==> config.mk <==
export PLATFORM = ihp-sg13g2
export DESIGN_NAME = dmem_rmw_ctrl
export DESIGN_NICKNAME = d
export VERILOG_FILES = /design/src/rtl/dmem_rmw_ctrl.sv
export SDC_FILE = /design/constraint.sdc
export NUM_CORES = 1
export LEC_CHECK = 0
export BUFFER_PORTS_ARGS = -buffer_cell sg13g2_buf_1
export CELL_PAD_IN_SITES_DETAIL_PLACEMENT = 1
export CELL_PAD_IN_SITES_GLOBAL_PLACEMENT = 2
export CORE_MARGIN = 20
export CORE_UTILIZATION = 28
export CTS_CLUSTER_DIAMETER = 30
export DETAILED_ROUTE_END_ITERATION = 8
export HOLD_SLACK_MARGIN = 0.15
export PLACE_DENSITY_LB_ADDON = 0.1
export SLEW_MARGIN = 5
export SYNTH_ARGS = -nofsm -noshare
export SYNTH_HDL_FRONTEND = slang
export SYNTH_SLANG_ARGS = --single-unit
==> constraint.sdc <==
create_clock -name i_clk -period 1.1 [get_ports i_clk]
set_input_delay 0.22 -clock i_clk [delete_from_list [all_inputs] [get_ports i_clk]]
set_output_delay 0.22 -clock i_clk [all_outputs]
set_load 0.005 [all_outputs]
==> src/rtl/dmem_rmw_ctrl.sv <==
// Data-memory controller for a word-wide SRAM without byte enables.
// Word stores and loads take one cycle; byte/halfword stores use a one-stall read-modify-write.
module dmem_rmw_ctrl #(
    parameter int P_DATA_WIDTH      = 32,
    parameter int P_DMEM_ADDR_WIDTH = 11
) (
    input  logic                         i_clk,
    input  logic                         i_rst_n,
    input  logic                         i_req,
    input  logic                         i_we,
    input  logic [P_DMEM_ADDR_WIDTH-1:0] i_addr,
    input  logic [P_DATA_WIDTH-1:0]      i_wdata,
    input  logic [1:0]                   i_storetype,
    output logic [P_DATA_WIDTH-1:0]      o_rdata,
    output logic                         o_stall,
    output logic                         o_misaligned,
    output logic                         o_sram_en,
    output logic                         o_sram_we,
    output logic [P_DMEM_ADDR_WIDTH-3:0] o_sram_addr,
    output logic [P_DATA_WIDTH-1:0]      o_sram_wdata,
    input  logic [P_DATA_WIDTH-1:0]      i_sram_rdata
);
    localparam int AW = P_DMEM_ADDR_WIDTH - 2;

    localparam logic [1:0] ST_SW = 2'b00;
    localparam logic [1:0] ST_SH = 2'b01;
    localparam logic [1:0] ST_SB = 2'b10;

    // Core handshake: i_req is a valid that the core holds stable while o_stall is high;
    // the request is consumed at the first rising edge where o_stall is low.
    typedef enum logic {
        S_IDLE  = 1'b0,
        S_MERGE = 1'b1
    } state_t;

    state_t          state, next_state;
    logic [AW-1:0]   lat_addr;
    logic [1:0]      lat_off;
    logic            lat_sb;
    logic [15:0]     lat_wdata;
    logic            req_act;
    logic            sw_ok;
    logic            part_ok;
    logic            store_bad;
    logic [P_DATA_WIDTH-1:0] merged;

    // Requests are masked while reset is held so nothing reaches the SRAM.
    assign req_act   = i_req & i_rst_n;
    assign sw_ok     = (i_storetype == ST_SW) && (i_addr[1:0] == 2'b00);
    assign part_ok   = ((i_storetype == ST_SH) && !i_addr[0]) || (i_storetype == ST_SB);
    assign store_bad = (state == S_IDLE) && req_act && i_we && !sw_ok && !part_ok;
    assign o_rdata   = i_sram_rdata;

    always_comb begin
        merged = i_sram_rdata;
        if (lat_sb) begin
            merged[{lat_off, 3'b000} +: 8] = lat_wdata[7:0];
        end else begin
            merged[{lat_off[1], 4'b0000} +: 16] = lat_wdata;
        end
    end

    always_comb begin
        next_state   = state;
        o_sram_en    = 1'b0;
        o_sram_we    = 1'b0;
        o_sram_addr  = i_addr[P_DMEM_ADDR_WIDTH-1:2];
        o_sram_wdata = i_wdata;
        o_stall      = 1'b0;
        case (state)
            S_IDLE: begin
                if (req_act) begin
                    if (!i_we) begin
                        o_sram_en = 1'b1;
                    end else if (sw_ok) begin
                        o_sram_en = 1'b1;
                        o_sram_we = 1'b1;
                    end else if (part_ok) begin
                        o_sram_en  = 1'b1;
                        o_stall    = 1'b1;
                        next_state = S_MERGE;
                    end
                end
            end
            S_MERGE: begin
                // The core is still presenting the stalled request; it is not re-decoded.
                o_sram_en    = 1'b1;
                o_sram_we    = 1'b1;
                o_sram_addr  = lat_addr;
                o_sram_wdata = merged;
                next_state   = S_IDLE;
            end
            default: next_state = S_IDLE;
        endcase
    end

    always_ff @(posedge i_clk or negedge i_rst_n) begin
        if (!i_rst_n) begin
            state        <= S_IDLE;
            lat_addr     <= '0;
            lat_off      <= '0;
            lat_sb       <= 1'b0;
            lat_wdata    <= '0;
            o_misaligned <= 1'b0;
        end else begin
            state        <= next_state;
            o_misaligned <= store_bad;
            if ((state == S_IDLE) && req_act && i_we && !sw_ok && part_ok) begin
                lat_addr  <= i_addr[P_DMEM_ADDR_WIDTH-1:2];
                lat_off   <= i_addr[1:0];
                lat_sb    <= (i_storetype == ST_SB);
                lat_wdata <= i_wdata[15:0];
            end
        end
    end
endmodule

# Word level (Yosys, flattened, before mapping)
# Cells that the tools add are included.
# word_totals
ff_bits	30
input_bits	81
out_inout_bits	77
elab_cells	48
# op_classes
add_sub_neg	2
n_eq_ne	2
n_shift	4
n_mux	19
n_bitwise	2
reduce_logical	13
# ops
cell	n
32-bit bitwise mux	2
32-bit two-way mux	2
16-bit by 7-bit variable shift with 32-bit output, first input constant	1
8-bit by 7-bit variable shift with 32-bit output, first input constant	1
16-bit by 7-bit variable part select with 32-bit output	1
8-bit by 7-bit variable part select with 32-bit output	1
5-bit negation with 7-bit output	2
1-bit two-way mux	11
9-bit two-way mux	1
1-bit logical AND	7
1-bit case mux with 2 select lines	3
2-bit logical NOT	2
1-bit logical NOT	3
2-bit by 1-bit == test with 1-bit output, second input constant	1
2-bit == test, second input constant	1
1-bit bitwise AND	1
1-bit logical OR	1
1-bit NOT	1

# Logic depth before layout (Yosys ltp)
# Gate-level depths: netlist of the first run.
# logic_depth
depth_word	8
mapped_depth	6
ltp_nobuf	4

# Worst setup path after synthesis of the first run
# OpenSTA, ideal clock, no wires.
# synth_path
kind	register to output
startpoint	register lat_off[0]
endpoint	output port o_sram_wdata[16]
arrival_time_ps	844
t_required_ps	880
setup_slack_ps	36
path_stages_with_launch	6
path_buffers	1
cell_sequence	dfrbpq_1 inv_1 o21ai_1 buf_1 mux2_1 mux2_1
# synth_via
elab_chain_len	5
word_cells_on_any_way	6
classes_between	add/sub (1); shift (2); mux (3)
# synth_lines
element	line_no	rtl
start, declared	38	logic [1:0] lat_off;
start signal, assigned	110	lat_off <= i_addr[1:0];
5-bit negation with 7-bit output (*)	57	merged[{lat_off, 3'b000} +: 8] = lat_wdata[7:0];
8-bit by 7-bit variable part select with 32-bit output or 8-bit by 7-bit variable shift with 32-bit output (tied branches)	57	
32-bit bitwise mux (*)	57	
32-bit two-way mux (*)	56	if (lat_sb) begin
32-bit two-way mux (*)	70	case (state)
end, declared	20	output logic [P_DATA_WIDTH-1:0] o_sram_wdata,
# Mark *: on every way between the ends. The rest lies on a longest branch, timed or not.

# Final worst setup path of the first run
# layout_path
startpoint	register lat_off[1]
endpoint	output port o_sram_wdata[29]
# layout_via
elab_chain_len	5
word_cells_on_any_way	10
classes_between	add/sub (2); shift (4); mux (4)
# layout_lines
element	line_no	rtl
5-bit negation with 7-bit output (on tied branches)	59, 57	
16-bit by 7-bit variable part select with 32-bit output (tied with other cells)	59	merged[{lat_off[1], 4'b0000} +: 16] = lat_wdata;
32-bit bitwise mux (on tied branches)	59, 57	
32-bit two-way mux (*)	56	
32-bit two-way mux (*)	70	
# Marked as above.

==> metrics list, run 1 <==
- Status: complete, but fails checks
- Violated checks: setup timing
- The flow inserted 0 tap cells.
- Setup slack on the worst reg-to-reg path comes out at roughly 0.07 ns.
* DR iter-0 viols: 110
* Most common library cells after synthesis: sg13g2_mux2_1 (98), sg13g2_buf_1 (40), sg13g2_dfrbpq_1 (30), sg13g2_inv_1 (22), sg13g2_a221oi_1 (18)
- For the pin with the worst max-slew slack, the measured transition is 0.2720 ns.
- For this run, the share of the core covered by cells in the final layout is 0.4152.
- For this run, design rule violations remaining after detail routing come to 0.
- Across the routed clock network, the largest skew measured is approximately 0.0027 ns.
- At the end of the flow, the number of nets in the layout was roughly 520.
- First-pass GRT wire length: roughly 21000 µm
* First-pass detailed-route iteration total: 4
- Slew Limit Headroom: 0.8915
- Setup repair after global routing missed its margin: yes
* Overall Global Routing Usage: 0.06729
* Top layer in use: Metal4
- Sum of Metal3 wire segment lengths after detailed routing: around 6000 µm
* MaxCap Viol Count: 0
* Hold wc startpoint: i_wdata[8]
- Across the whole layout, storage elements account for 0.001475 mm².
* Amount of wire on Metal4 after detailed routing: 148 µm
- The number of antenna violations at the first check in global routing is 0.
* Post-cts hold buffer count: 0
* Total half-perimeter wirelength after legalization and detailed placement: 11990 µm
- For this run, the number of Yosys warnings is 1.
- For this design, the sink count on the clock tree is 30.
* Maximum level of the CTS H-tree: 3
- The multi-input combinational cells in the finished layout cover a total of 0.002531 mm².
- Detailed routing inserted a total of around 2400 vias.
- The floorplan step set the die width to about 170 µm.
- The cell sitting at the root of the clock tree is a sg13g2_buf_4.
- Setup violations remaining at the end of the flow were counted as 39.
- The worst setup path is captured at an output pin.
- TritonCTS built the clock tree.
* Capture instance of the worst register-to-register path: lat_addr[2]$_DFFE_PN0P_
- Instance count along the most critical hold path: 2
- Ratio of cells with drive above 1 in the final layout: 0.1674
* Area of the die: between 0.02 and 0.03 mm²
- In this run, CTS created clock tree buffers numbering 9.
* Per-cell routed wire length: approximately 32 µm
- For this run, the leading register cell type out of synthesis is sg13g2_dfrbpq_1.
* Number of max-fanout violations in the final report: 0
* Via count of the first global-routing pass: around 2700
- The critical path is of the flop to output pin type.
- Maximum number of pins on one net before global-route repair: 9
- Post-synth design cell area: ~0.0045 mm²
* Sequential element share of the synthesized area: 0.3252
- The worst hold path belongs to the class input pin to flop.
- Cell with the most instances after synthesis: sg13g2_mux2_1
- In this run the mean area of a mapped cell was approximately 17 µm².
* Min-Delay Endpoint: lat_wdata[8]$_DFFE_PN0P_
- Maximum net fanout on the critical path: 4
* Endpoint required time on the critical path: 0.88 ns
- Cell taking the most area after synthesis: sg13g2_mux2_1
- For this design the static power due to leakage is 562.3 nW.
- Number of cells produced by synthesis: about 260
- Top cell type's share of synthesized area: 0.3934
- The worst setup path is launched from a flop.
- Max frequency: between 700 and 800 MHz
- Synth area leaders: sg13g2_mux2_1 (39%), sg13g2_dfrbpq_1 (33%), sg13g2_buf_1 (6.4%)
- For this design the ratio of total power to cell area is 530.8 mW/mm².
- The total overflow left after global routing is 0.
- Wl on Metal2: roughly 7900 µm
- Layout filler cell count: 1115
- Setup slack on the critical path of the routed design comes to -0.2035 ns.
* Endpoint arrival time on the critical path: between 1 and 1.5 ns
- Start point of the critical path: lat_off[1]$_DFFE_PN0P_
- Diode insertion count for antenna repair: 0
- Placeable Area: 0.01533 mm²
* Flop and latch count out of synthesis: 30
* Vertical extent of the die: ~170 µm
- Last weighted congestion value of the routability-driven placer: 0.5690
* Number of I/O port buffers: between 150 and 200
* Total Neg Setup Slack: -5.871 ns
- After synthesis, the netlist uses 25 different library cells.
* Crit path time final: 1.304 ns
- Before CTS, the worst setup slack after placement is -0.02424 ns.
* Worst hold slack: 0.1993 ns
- The count of nets left with antenna violations once routing finished came out at 0.
* Worst skew pair latency: 0.22 ns
- The count of final hold-check violations is 0.
- For this configuration, the core starts out at a cell density of 0.2949.
* Ports placed on the boundary: 158
* Worst-path clk slew: around 0.04 ns
- Mapped Nets: 344
- In the finished design, the share of the clock period the worst path needs comes to 1.185.
- Area added between synthesis and finish: 40.83%
- Detailed-route wire length: between 10000 and 15000 µm
* Launching point of the worst reg2reg path: state$_DFF_PN0_
- Number of placement rows: 32
- IR Drop Worst-Case VDD: between 4 and 5 mV
* Maximum number of buffers from clock root to sink: 2
- After detailed routing, the number of vias per cell comes to 5.330.
- Final max-slew violation count: 0
* FF-to-FF path depth: 8
[registers in the layout (all words and copies together) (netlist names)]
| register | count |
|---|---|
| lat_wdata | 16 |
| state | 1 |
| lat_addr | 9 |
| o_misaligned | 1 |
| lat_sb | 1 |
| lat_off | 2 |
[power by group]
| group | switching [W] | total [W] | internal, W |
|---|---|---|---|
| logic | 0.000313 | 0.000878 | 0.000564 |
| clock network | 0.000279 | 0.000583 | 0.000304 |
| registers | 0.000145 | 0.00192 | 0.00177 |
| total | 0.000737 | 0.00338 | 0.00264 |
[kinds of logic after synthesis]
kind of cell,Yosys count,share of synthesized area
compound gates,28,0.07948
buf+inv,67,0.1212
mux,98,0.3934
flops,30,0.3252
simple gates,40,0.08069
[how the worst max path moves through the flow]
stage | endpoint | slack [ns] | cells after the start
after floorplan | o_sram_wdata[16] | 0.04 | 5
after global routing | o_sram_wdata[27] | -0.32 | 7
after CTS | o_sram_wdata[28] | -0.23 | 7
after global placement | o_sram_wdata[8] | -0.002 | 6
final | o_sram_wdata[29] | -0.20 | 7
after detailed placement | o_sram_wdata[30] | -0.02 | 6
[final cells by class]
| type | instances | area share |
|---|---|---|
| Clock buffer | 9 | 0.02052 |
| Clock inverter | 2 | 0.001710 |
| Inverter | 22 | 0.02052 |
| Multi-Input combinational cell | 166 | 0.3977 |
| Sequential cell | 30 | 0.2318 |
| Timing Repair Buffer | 213 | 0.3278 |
[worst max-delay path, stage by stage, from the launching register on]
cell and delay, ns:
sg13g2_dfrbpq_2 0.20, sg13g2_buf_8 0.08, sg13g2_nand2_2 0.05, sg13g2_buf_2 0.10
sg13g2_mux2_1 0.16, sg13g2_a221oi_1 0.14, sg13g2_inv_1 0.05, sg13g2_buf_1 0.08
[metal layers]
metal   vias up  global-route usage
Metal1     1292                   -
Metal2     1048              0.1747
Metal3       16              0.1030
Metal4        0                   0
Metal5        -                   0
[through the flow]
stage / std cells / power, W / cell area, µm²
2_1_floorplan: 263 / 0.002410 / 4520
3_3_place_gp: 425 / 0.002766 / 5755
3_5_place_dp: 425 / 0.002777 / 5755
4_1_cts: 441 / 0.003411 / 6261
5_1_grt: 442 / 0.003578 / 6365
6_report: 442 / 0.003378 / 6365
[repair_timing]
action | in CTS | in global routing
resized for setup | 47 | 16
endpoints found under the setup margin | 44 | 48
pin swaps | 15 | 4
setup buffers | 5 | 1
[cell usage in the layout (no fill, tap or decap), types with 6 or more instances in the layout]
cell             synthesis  routed
sg13g2_buf_1            40     164
sg13g2_mux2_1           98      98
sg13g2_dfrbpq_1         30      27
sg13g2_buf_2             1      25
sg13g2_inv_1            22      20
sg13g2_a221oi_1         18      18
sg13g2_and2_1           16      16
sg13g2_buf_8             1      15
sg13g2_buf_4             1      12
sg13g2_o21ai_1           6       6
sg13g2_nor2_1            6       6
sg13g2_buf_16            2       6
Power figures use the tool's default switching activity.
==> run 2, diff against run 1 <==
--- a/config.mk
+++ b/config.mk
@@ -14,6 +14,7 @@
 export DETAILED_ROUTE_END_ITERATION = 8
 export HOLD_SLACK_MARGIN = 0.15
 export PLACE_DENSITY_LB_ADDON = 0.1
+export SKIP_CTS_REPAIR_TIMING = 1
 export SLEW_MARGIN = 5
 export SYNTH_ARGS = -nofsm -noshare
 export SYNTH_HDL_FRONTEND = slang
==> run 2 against run 1 <==
Against the previous run: the run still ends with setup timing unresolved; critical path depth did not move; register-to-register slack lost 0.06 ns; sequential share of layout area fell by 0.20 points; largest power group unchanged.
==> metrics list, run 2 (same netlist as run 1, synthesis figures left out) <==
* Via count: approximately 2400
* DR iter-0 viols: about 110
* MaxCap Viol Count: 0
* Slowest library cell on the worst path: sg13g2_dfrbpq_2
- Final hold analysis gives a worst-case slack of between 0.15 and 0.2 ns.
- Maximum number of buffers from clock root to sink: 2
- Metal2 track demand over resource: 0.1726
- Hold wc startpoint: i_addr[5]
* Maximum net fanout on the critical path: 4
- The path class of the tightest hold or removal check is input pin to flop.
- The worst setup path is launched from a flop.
* Final setup slack of the worst path: -0.2143 ns
* Most frequent standard cell in the layout excluding fill and tap cells: sg13g2_buf_1
* Type of the worst setup path: flop to output pin
- In this run, CTS created clock tree buffers numbering 9.
- Status: complete, but fails checks
- IR Drop Worst-Case VDD: between 5 and 6 mV
- Last weighted congestion value of the routability-driven placer: around 0.57
* Worst path cell trace: buf_8, nand2_2, buf_1, mux2_1, a221oi_1, inv_1, buf_1
- Detailed-route wire length: about 14000 µm
* Number of placement rows: 32
- Via count of the first global-routing pass: approximately 2600
* Number of flip-flops under the largest register name: 16
- The max-slew violation total from the final report was 0.
- The die covers about 0.028 mm².
* Top Registers: lat_wdata x16, lat_addr x9, lat_off x2
* Endpoint required time on the critical path: a little under 0.9 ns
- Worst slew pin tran: 0.2687 ns
* Initial core utilization: 0.2949
- In this run the count of I/O pins placed on the die edge is about 160.
* Capturing element type of the critical path: output pin
- In the routed layout, each cell is associated on average with a via count of ~5.4.
* Area added between synthesis and finish: 42.07%
- Total half-perimeter wirelength after legalization and detailed placement: between 10000 and 15000 µm
* Max frequency: ~760 MHz
- Clock sink total: 30
* DRC: 0
- Power spread over the standard cell area amounts to about 530 mW/mm².
- FF-to-FF path depth: 9
* Min-Delay Endpoint: lat_addr[3]$_DFFE_PN0P_
- Instance count along the most critical hold path: 2
- Slew Limit Headroom: 0.8929
* Most numerous cell on the critical path: sg13g2_buf_1
- After the last flow step, the layout net total stands at about 530.
- Number of I/O port buffers: between 150 and 200
* Metal4 GRT Util: 0
- On the final layout, the worst clock skew is roughly 0.0043 ns.
- Metal3 GRT Util: 0.1020
- Maximum number of pins on one net before global-route repair: 9
* Per-cell routed wire length: 31.49 µm
* Placeable Area: ~0.015 mm²
- N_taps: 0
- Endpoint arrival time on the critical path: roughly 1.1 ns
- The analysis attributes to cell leakage a power of 560.4 nW.
* Worst skew pair latency: between 0.2 and 0.25 ns
- CTS tree: built
- Overall Global Routing Usage: 0.06655
* Antenna-violating nets left: 0
- Ranked by flip-flop count, first place goes to lat_wdata.
* Violated checks: setup timing
- In this run the critical register-to-register path is launched from state$_DFF_PN0_.
- Number of buffer and inverter stages on the critical path: 4
- The max-fanout violation count came to 0.
* Commonest cells after routing, fill and taps aside: sg13g2_buf_1 (163), sg13g2_mux2_1 (98), sg13g2_buf_2 (30)
- Setup repair after global routing could not meet its margin everywhere.
- Critical path's largest stage delay: roughly 0.21 ns
- The number of antenna violations at the first check in global routing came to 0.
- The count of final hold-check violations was 0.
* Capture instance of the worst register-to-register path: lat_wdata[10]$_DFFE_PN0P_
- Before antenna repair, the detailed router went through 4 iterations.
- The H-tree was split into 3 levels.
* Diode insertion count for antenna repair: 0
- Most utilized layer in the global route result: Metal2
- Worst-path clk slew: about 0.040 ns
* Vertical extent of the die: approximately 170 µm
* FF-to-FF setup slack: approximately 0.01 ns
- Counting the fill cells in the layout gives 1114.
- Number of cells in the design after placement: around 430
- Setup violations remaining at the end of the flow were counted as 43.
- Grouping stages by cell kind, the critical path spends the most delay in buffers and inverters.
- In the final layout, the share of cells above drive strength 1 is 0.1723.
* Root Buffer Master: sg13g2_buf_4
* Period Utilization, post-route: 1.195
- First-pass GRT wire length: around 20000 µm
- Final non-filler cell total: 447
- At the placement stage, the worst setup path has a slack of -0.02424 ns.
- Horiz. Die Dim: about 170 µm
- Leftover overflow at the end of global routing: 0
* Crit path time final: roughly 1.3 ns
==> run 2: metrics by stage <==
stage | instance area [µm²] | TNS (ns) | utilization | total power [W]
CTS | 5897 | -9.425 | 0.3847 | 0.003374
finish | 6421 | -6.400 | 0.4189 | 0.003402
global route | 6421 | -10.32 | 0.4189 | 0.003590
floorplan | 4520 | 0 | - | 0.002410
detailed placement | 5755 | -0.09679 | 0.3755 | 0.002777
global placement | 5755 | -0.004247 | 0.3755 | 0.002766
==> run 2: where the power goes <==
| group | switching (W) | internal (W) | total, W |
|---|---|---|---|
| clock network | 0.000284 | 0.000304 | 0.000589 |
| logic | 0.000318 | 0.000574 | 0.000892 |
| registers | 0.000148 | 0.00177 | 0.00192 |
==> run 2: layout make-up <==
class | instances | area [µm²] | area share
sequential | 30 | 1475 | 0.2297
clock buffer | 9 | 130.6 | 0.02034
clock inverter | 2 | 10.89 | 0.001695
multi-input combinational | 166 | 2518 | 0.3922
inverter | 22 | 128.8 | 0.02006
timing repair buffer | 218 | 2157 | 0.3360
==> run 2: how the worst max path moves through the flow <==
stage | start | to | slack [ns] | cells past startpoint
2_1_floorplan | lat_off[0]$_DFFE_PN0P_ | o_sram_wdata[16] | 0.04 | 5
6_report | lat_off[1]$_DFFE_PN0P_ | o_sram_wdata[30] | -0.21 | 7
4_1_cts | state$_DFF_PN0_ | o_sram_wdata[30] | -0.28 | 6
3_5_place_dp | state$_DFF_PN0_ | o_sram_wdata[30] | -0.02 | 6
3_3_place_gp | lat_off[1]$_DFFE_PN0P_ | o_sram_wdata[8] | -0.002 | 6
5_1_grt | lat_off[1]$_DFFE_PN0P_ | o_sram_wdata[24] | -0.31 | 7
==> run 2: per-layer routing <==
layer   part of all wire  up-vias  wire [µm]
Metal4            0.0033        0         46
Metal2              0.57     1078       8057
Metal5                 0        -          0
Metal1                 -     1304          -
Metal3              0.42       10       5974
==> run 3, diff against run 2 <==
--- a/config.mk
+++ b/config.mk
@@ -9,7 +9,7 @@
 export CELL_PAD_IN_SITES_DETAIL_PLACEMENT = 1
 export CELL_PAD_IN_SITES_GLOBAL_PLACEMENT = 2
 export CORE_MARGIN = 20
-export CORE_UTILIZATION = 28
+export CORE_UTILIZATION = 30
 export CTS_CLUSTER_DIAMETER = 30
 export DETAILED_ROUTE_END_ITERATION = 8
 export HOLD_SLACK_MARGIN = 0.15
==> constraint.sdc (replaced) <==
create_clock -name i_clk -period 1.6 [get_ports i_clk]
set_input_delay 0.32 -clock i_clk [delete_from_list [all_inputs] [get_ports i_clk]]
set_output_delay 0.32 -clock i_clk [all_outputs]
set_load 0.005 [all_outputs]
==> run 3 against run 2 <==
Against the previous run: the run now ends clean; cell area fell by 11%; clock skew fell by 0.00090 ns; count of clock-buffer cells in the layout did not move; flip-flop and latch count did not move; die area fell by 5.1%; register-to-register slack improved by 0.28 ns; total power fell by 34%.
==> metrics list, run 3 (same netlist as run 1, synthesis figures left out) <==
- Entering global routing, the biggest net connects 9 pins.
- MaxCap Viol Count: 0
* Class of the worst hold path: input pin to flop
- The tree is rooted in a sg13g2_buf_4.
- Final design instance area without fill: 0.005710 mm²
- Antenna-violating nets left: 0
- The worst register-to-register path begins at state$_DFF_PN0_.
- Once layout is complete, the utilization of the core stands at 0.3981.
* Via count: ~2300
* Area added between synthesis and finish: 26.33%
- The floorplan step defined a core boundary enclosing approximately 0.014 mm².
* Sum of Metal3 wire segment lengths after detailed routing: roughly 5900 µm
- Final max-slew violation count: 0
- Slew Limit Headroom: 0.9047
* Maximum net fanout on the critical path: 8
- Top Registers: lat_wdata x16, lat_addr x9, lat_off x2
* Diode insertion count for antenna repair: 0
- Following the worst setup path forward leads to its endpoint at o_sram_wdata[22].
- In the layout the commonest cells are sg13g2_buf_1 (175), sg13g2_mux2_1 (98), sg13g2_dfrbpq_1 (28).
- Cell internal power was estimated by the tool at 0.001767 W.
- Setup slack closes at about 0.12 ns.
- Number of max-fanout violations in the final report: 0
- Reg power frac: 0.587
- The register with the most flip-flops in the layout has 16 of them.
- Dividing the detail-routed wire length by the instance count gives 32.94 µm.
- Summing all flip-flop and latch instances after layout gives 0.001473 mm².
- Overall Global Routing Usage: 0.06845
* First-pass GRT wire length: approximately 20000 µm
- Post-Place Setup Slack: ~0.18 ns
- Clock skew after layout: ~0.0034 ns
- The number of antenna violations at the first check in global routing came to 0.
- The flow ran to the end, and the final reports show no timing, DRC or antenna violations.
- The register with the most flip-flops in the final layout is lat_wdata.
* Worst-path clk slew: approximately 0.04 ns
- Worst slew pin tran: roughly 0.24 ns
* Last weighted congestion value of the routability-driven placer: between 0.5 and 0.6
* Ratio of cells with drive above 1 in the final layout: 0.07212
* Metal2 track demand over resource: 0.1750
- For this design the ratio of total power to cell area is 394.9 mW/mm².
- The later pin in the worst-skew pair is clocked with a latency of about 0.22 ns.
- Detailed-route wire length: roughly 14000 µm
- Tap insertion was completed with 0 tapcells.
* Number of placement rows: 31
* Leakage: 529.1 nW
- Ports placed on the boundary: between 150 and 200
- The count of final hold-check violations was 0.
- Endpoint arrival time on the critical path: between 1 and 1.5 ns
- In this run the worst setup path begins at lat_off[0]$_DFFE_PN0P_.
- Leftover overflow at the end of global routing: 0
- The via count of the first global-routing pass is roughly 2500.
* Clk pwr share: 0.173
- Wl on Metal2: between 7000 and 8000 µm
- IR analysis of the VDD net gives a maximum drop of 3.856 mV.
* Type of the worst setup path: flop to output pin
- DRC: 0
* Clock sink total: 30
- Capture instance of the worst register-to-register path: lat_addr[8]$_DFFE_PN0P_
* Most utilized layer in the global route result: Metal2
- Number of vias per cell after detailed routing: 5.421
* Endpoint required time on the critical path: between 1 and 1.5 ns
- Based on the critical path, the design can be clocked at up to 677.2 MHz.
- In this run the tool buffered the top-level ports with about 160 buffer cells.
* Most frequent standard cell in the layout excluding fill and tap cells: sg13g2_buf_1
- Of the total power, combinational logic draws 0.240.
* DR iter-0 viols: 88
- The clock passes through at most 2 buffers.
* Number of nets in the final layout: approximately 500
- First-pass detailed-route iteration total: 4
- Maximum level of the CTS H-tree: 3
- Total half-perimeter wirelength after legalization and detailed placement: about 12000 µm
* Setup repair after global routing missed its margin: no
* CTS tree: built
* Crit path time final: between 1 and 1.5 ns
- Initial core utilization: 0.3151
* Net switching fraction of the power: 0.2160
* Layout filler cell count: roughly 1100
- Launching element type of the critical path: flop
- The die is 162.7 µm tall.
- Of the available clock period, the critical path in the final layout requires 0.9229.
* FF-to-FF setup slack: 0.29 ns
* Net switching power: 0.0004871 W
- Area of placed instances: between 0.005 and 0.006 mm²
- The die covers about 0.026 mm².
- Final setup fails: 0
- The die is approximately 160 µm wide.
- Total Neg Setup Slack: 0 ns
- Multi-input combinational cell area: 0.002511 mm²
* Capturing element type of the critical path: output pin
- FF-to-FF path depth: 7
- In the global route stage, Metal4 resource usage came out at 0.
- Metal3 GRT Util: 0.1069
* Amount of wire on Metal4 after detailed routing: slightly below 40 µm
- Number of buffers added by the clock tree synthesis step: 9
[run 3: cell count changes in the layout (fill, tap and decap cells not counted), moves of 2 or more]
cell,delta
sg13g2_buf_16,-6
sg13g2_buf_1,+12
sg13g2_buf_4,+3
sg13g2_inv_2,-2
sg13g2_inv_1,+3
sg13g2_buf_8,-13
sg13g2_buf_2,-27
[run 3: layout make-up]
type | count | area share
clock buffers | 9 | 0.02288
flip-flops and latches | 30 | 0.2580
inverters | 22 | 0.02097
repair buffers | 187 | 0.2564
multi-input cells | 166 | 0.4398
clock inverters | 2 | 0.001907
[run 3: critical path: stages (launching register included)]
cell and delay, ns:
sg13g2_dfrbpq_1 0.26, sg13g2_inv_1 0.06, sg13g2_o21ai_1 0.10, sg13g2_buf_4 0.16, sg13g2_mux2_1 0.17, sg13g2_mux2_1 0.11, sg13g2_buf_1 0.08
[run 3: per-layer routing]
metal / vias to the layer above / share of wire
Metal1: 1234 / -
Metal2: 1011 / 0.57
Metal3: 10 / 0.43
Metal4: 0 / 0.0028
Metal5: - / 0
[run 3: worst min-delay path by stage]
stage / startpoint / end / cells past startpoint
final: i_addr[7] / lat_addr[5]$_DFFE_PN0P_ / 2
after global routing: i_addr[2] / lat_addr[0]$_DFFE_PN0P_ / 2
after CTS: i_addr[7] / lat_addr[5]$_DFFE_PN0P_ / 2
after detailed placement: lat_addr[8]$_DFFE_PN0P_ / lat_addr[8]$_DFFE_PN0P_ / 1
after global placement: lat_addr[5]$_DFFE_PN0P_ / lat_addr[5]$_DFFE_PN0P_ / 1
after floorplan: lat_addr[0]$_DFFE_PN0P_ / lat_addr[0]$_DFFE_PN0P_ / 1
[run 3: power groups by stage]
| stage | Combinational [W] | Clock [W] | Sequential (W) |
|---|---|---|---|
| after floorplan | 0.000373 | 0 | 0.00128 |
| after global placement | 0.000524 | 0 | 0.00134 |
| after detailed placement | 0.000530 | 0 | 0.00134 |
| after CTS | 0.000533 | 0.000408 | 0.00133 |
| after global routing | 0.000597 | 0.000437 | 0.00134 |
| final | 0.000541 | 0.000390 | 0.00132 |
[run 3: stage by stage]
step	std cells	power [W]	hold WS (ns)
2_1_floorplan	263	0.001657	0.2991
3_3_place_gp	402	0.001863	0.3091
3_5_place_dp	402	0.001866	0.3131
4_1_cts	413	0.002267	0.2900
5_1_grt	416	0.002376	0.2833
6_report	416	0.002255	0.3029
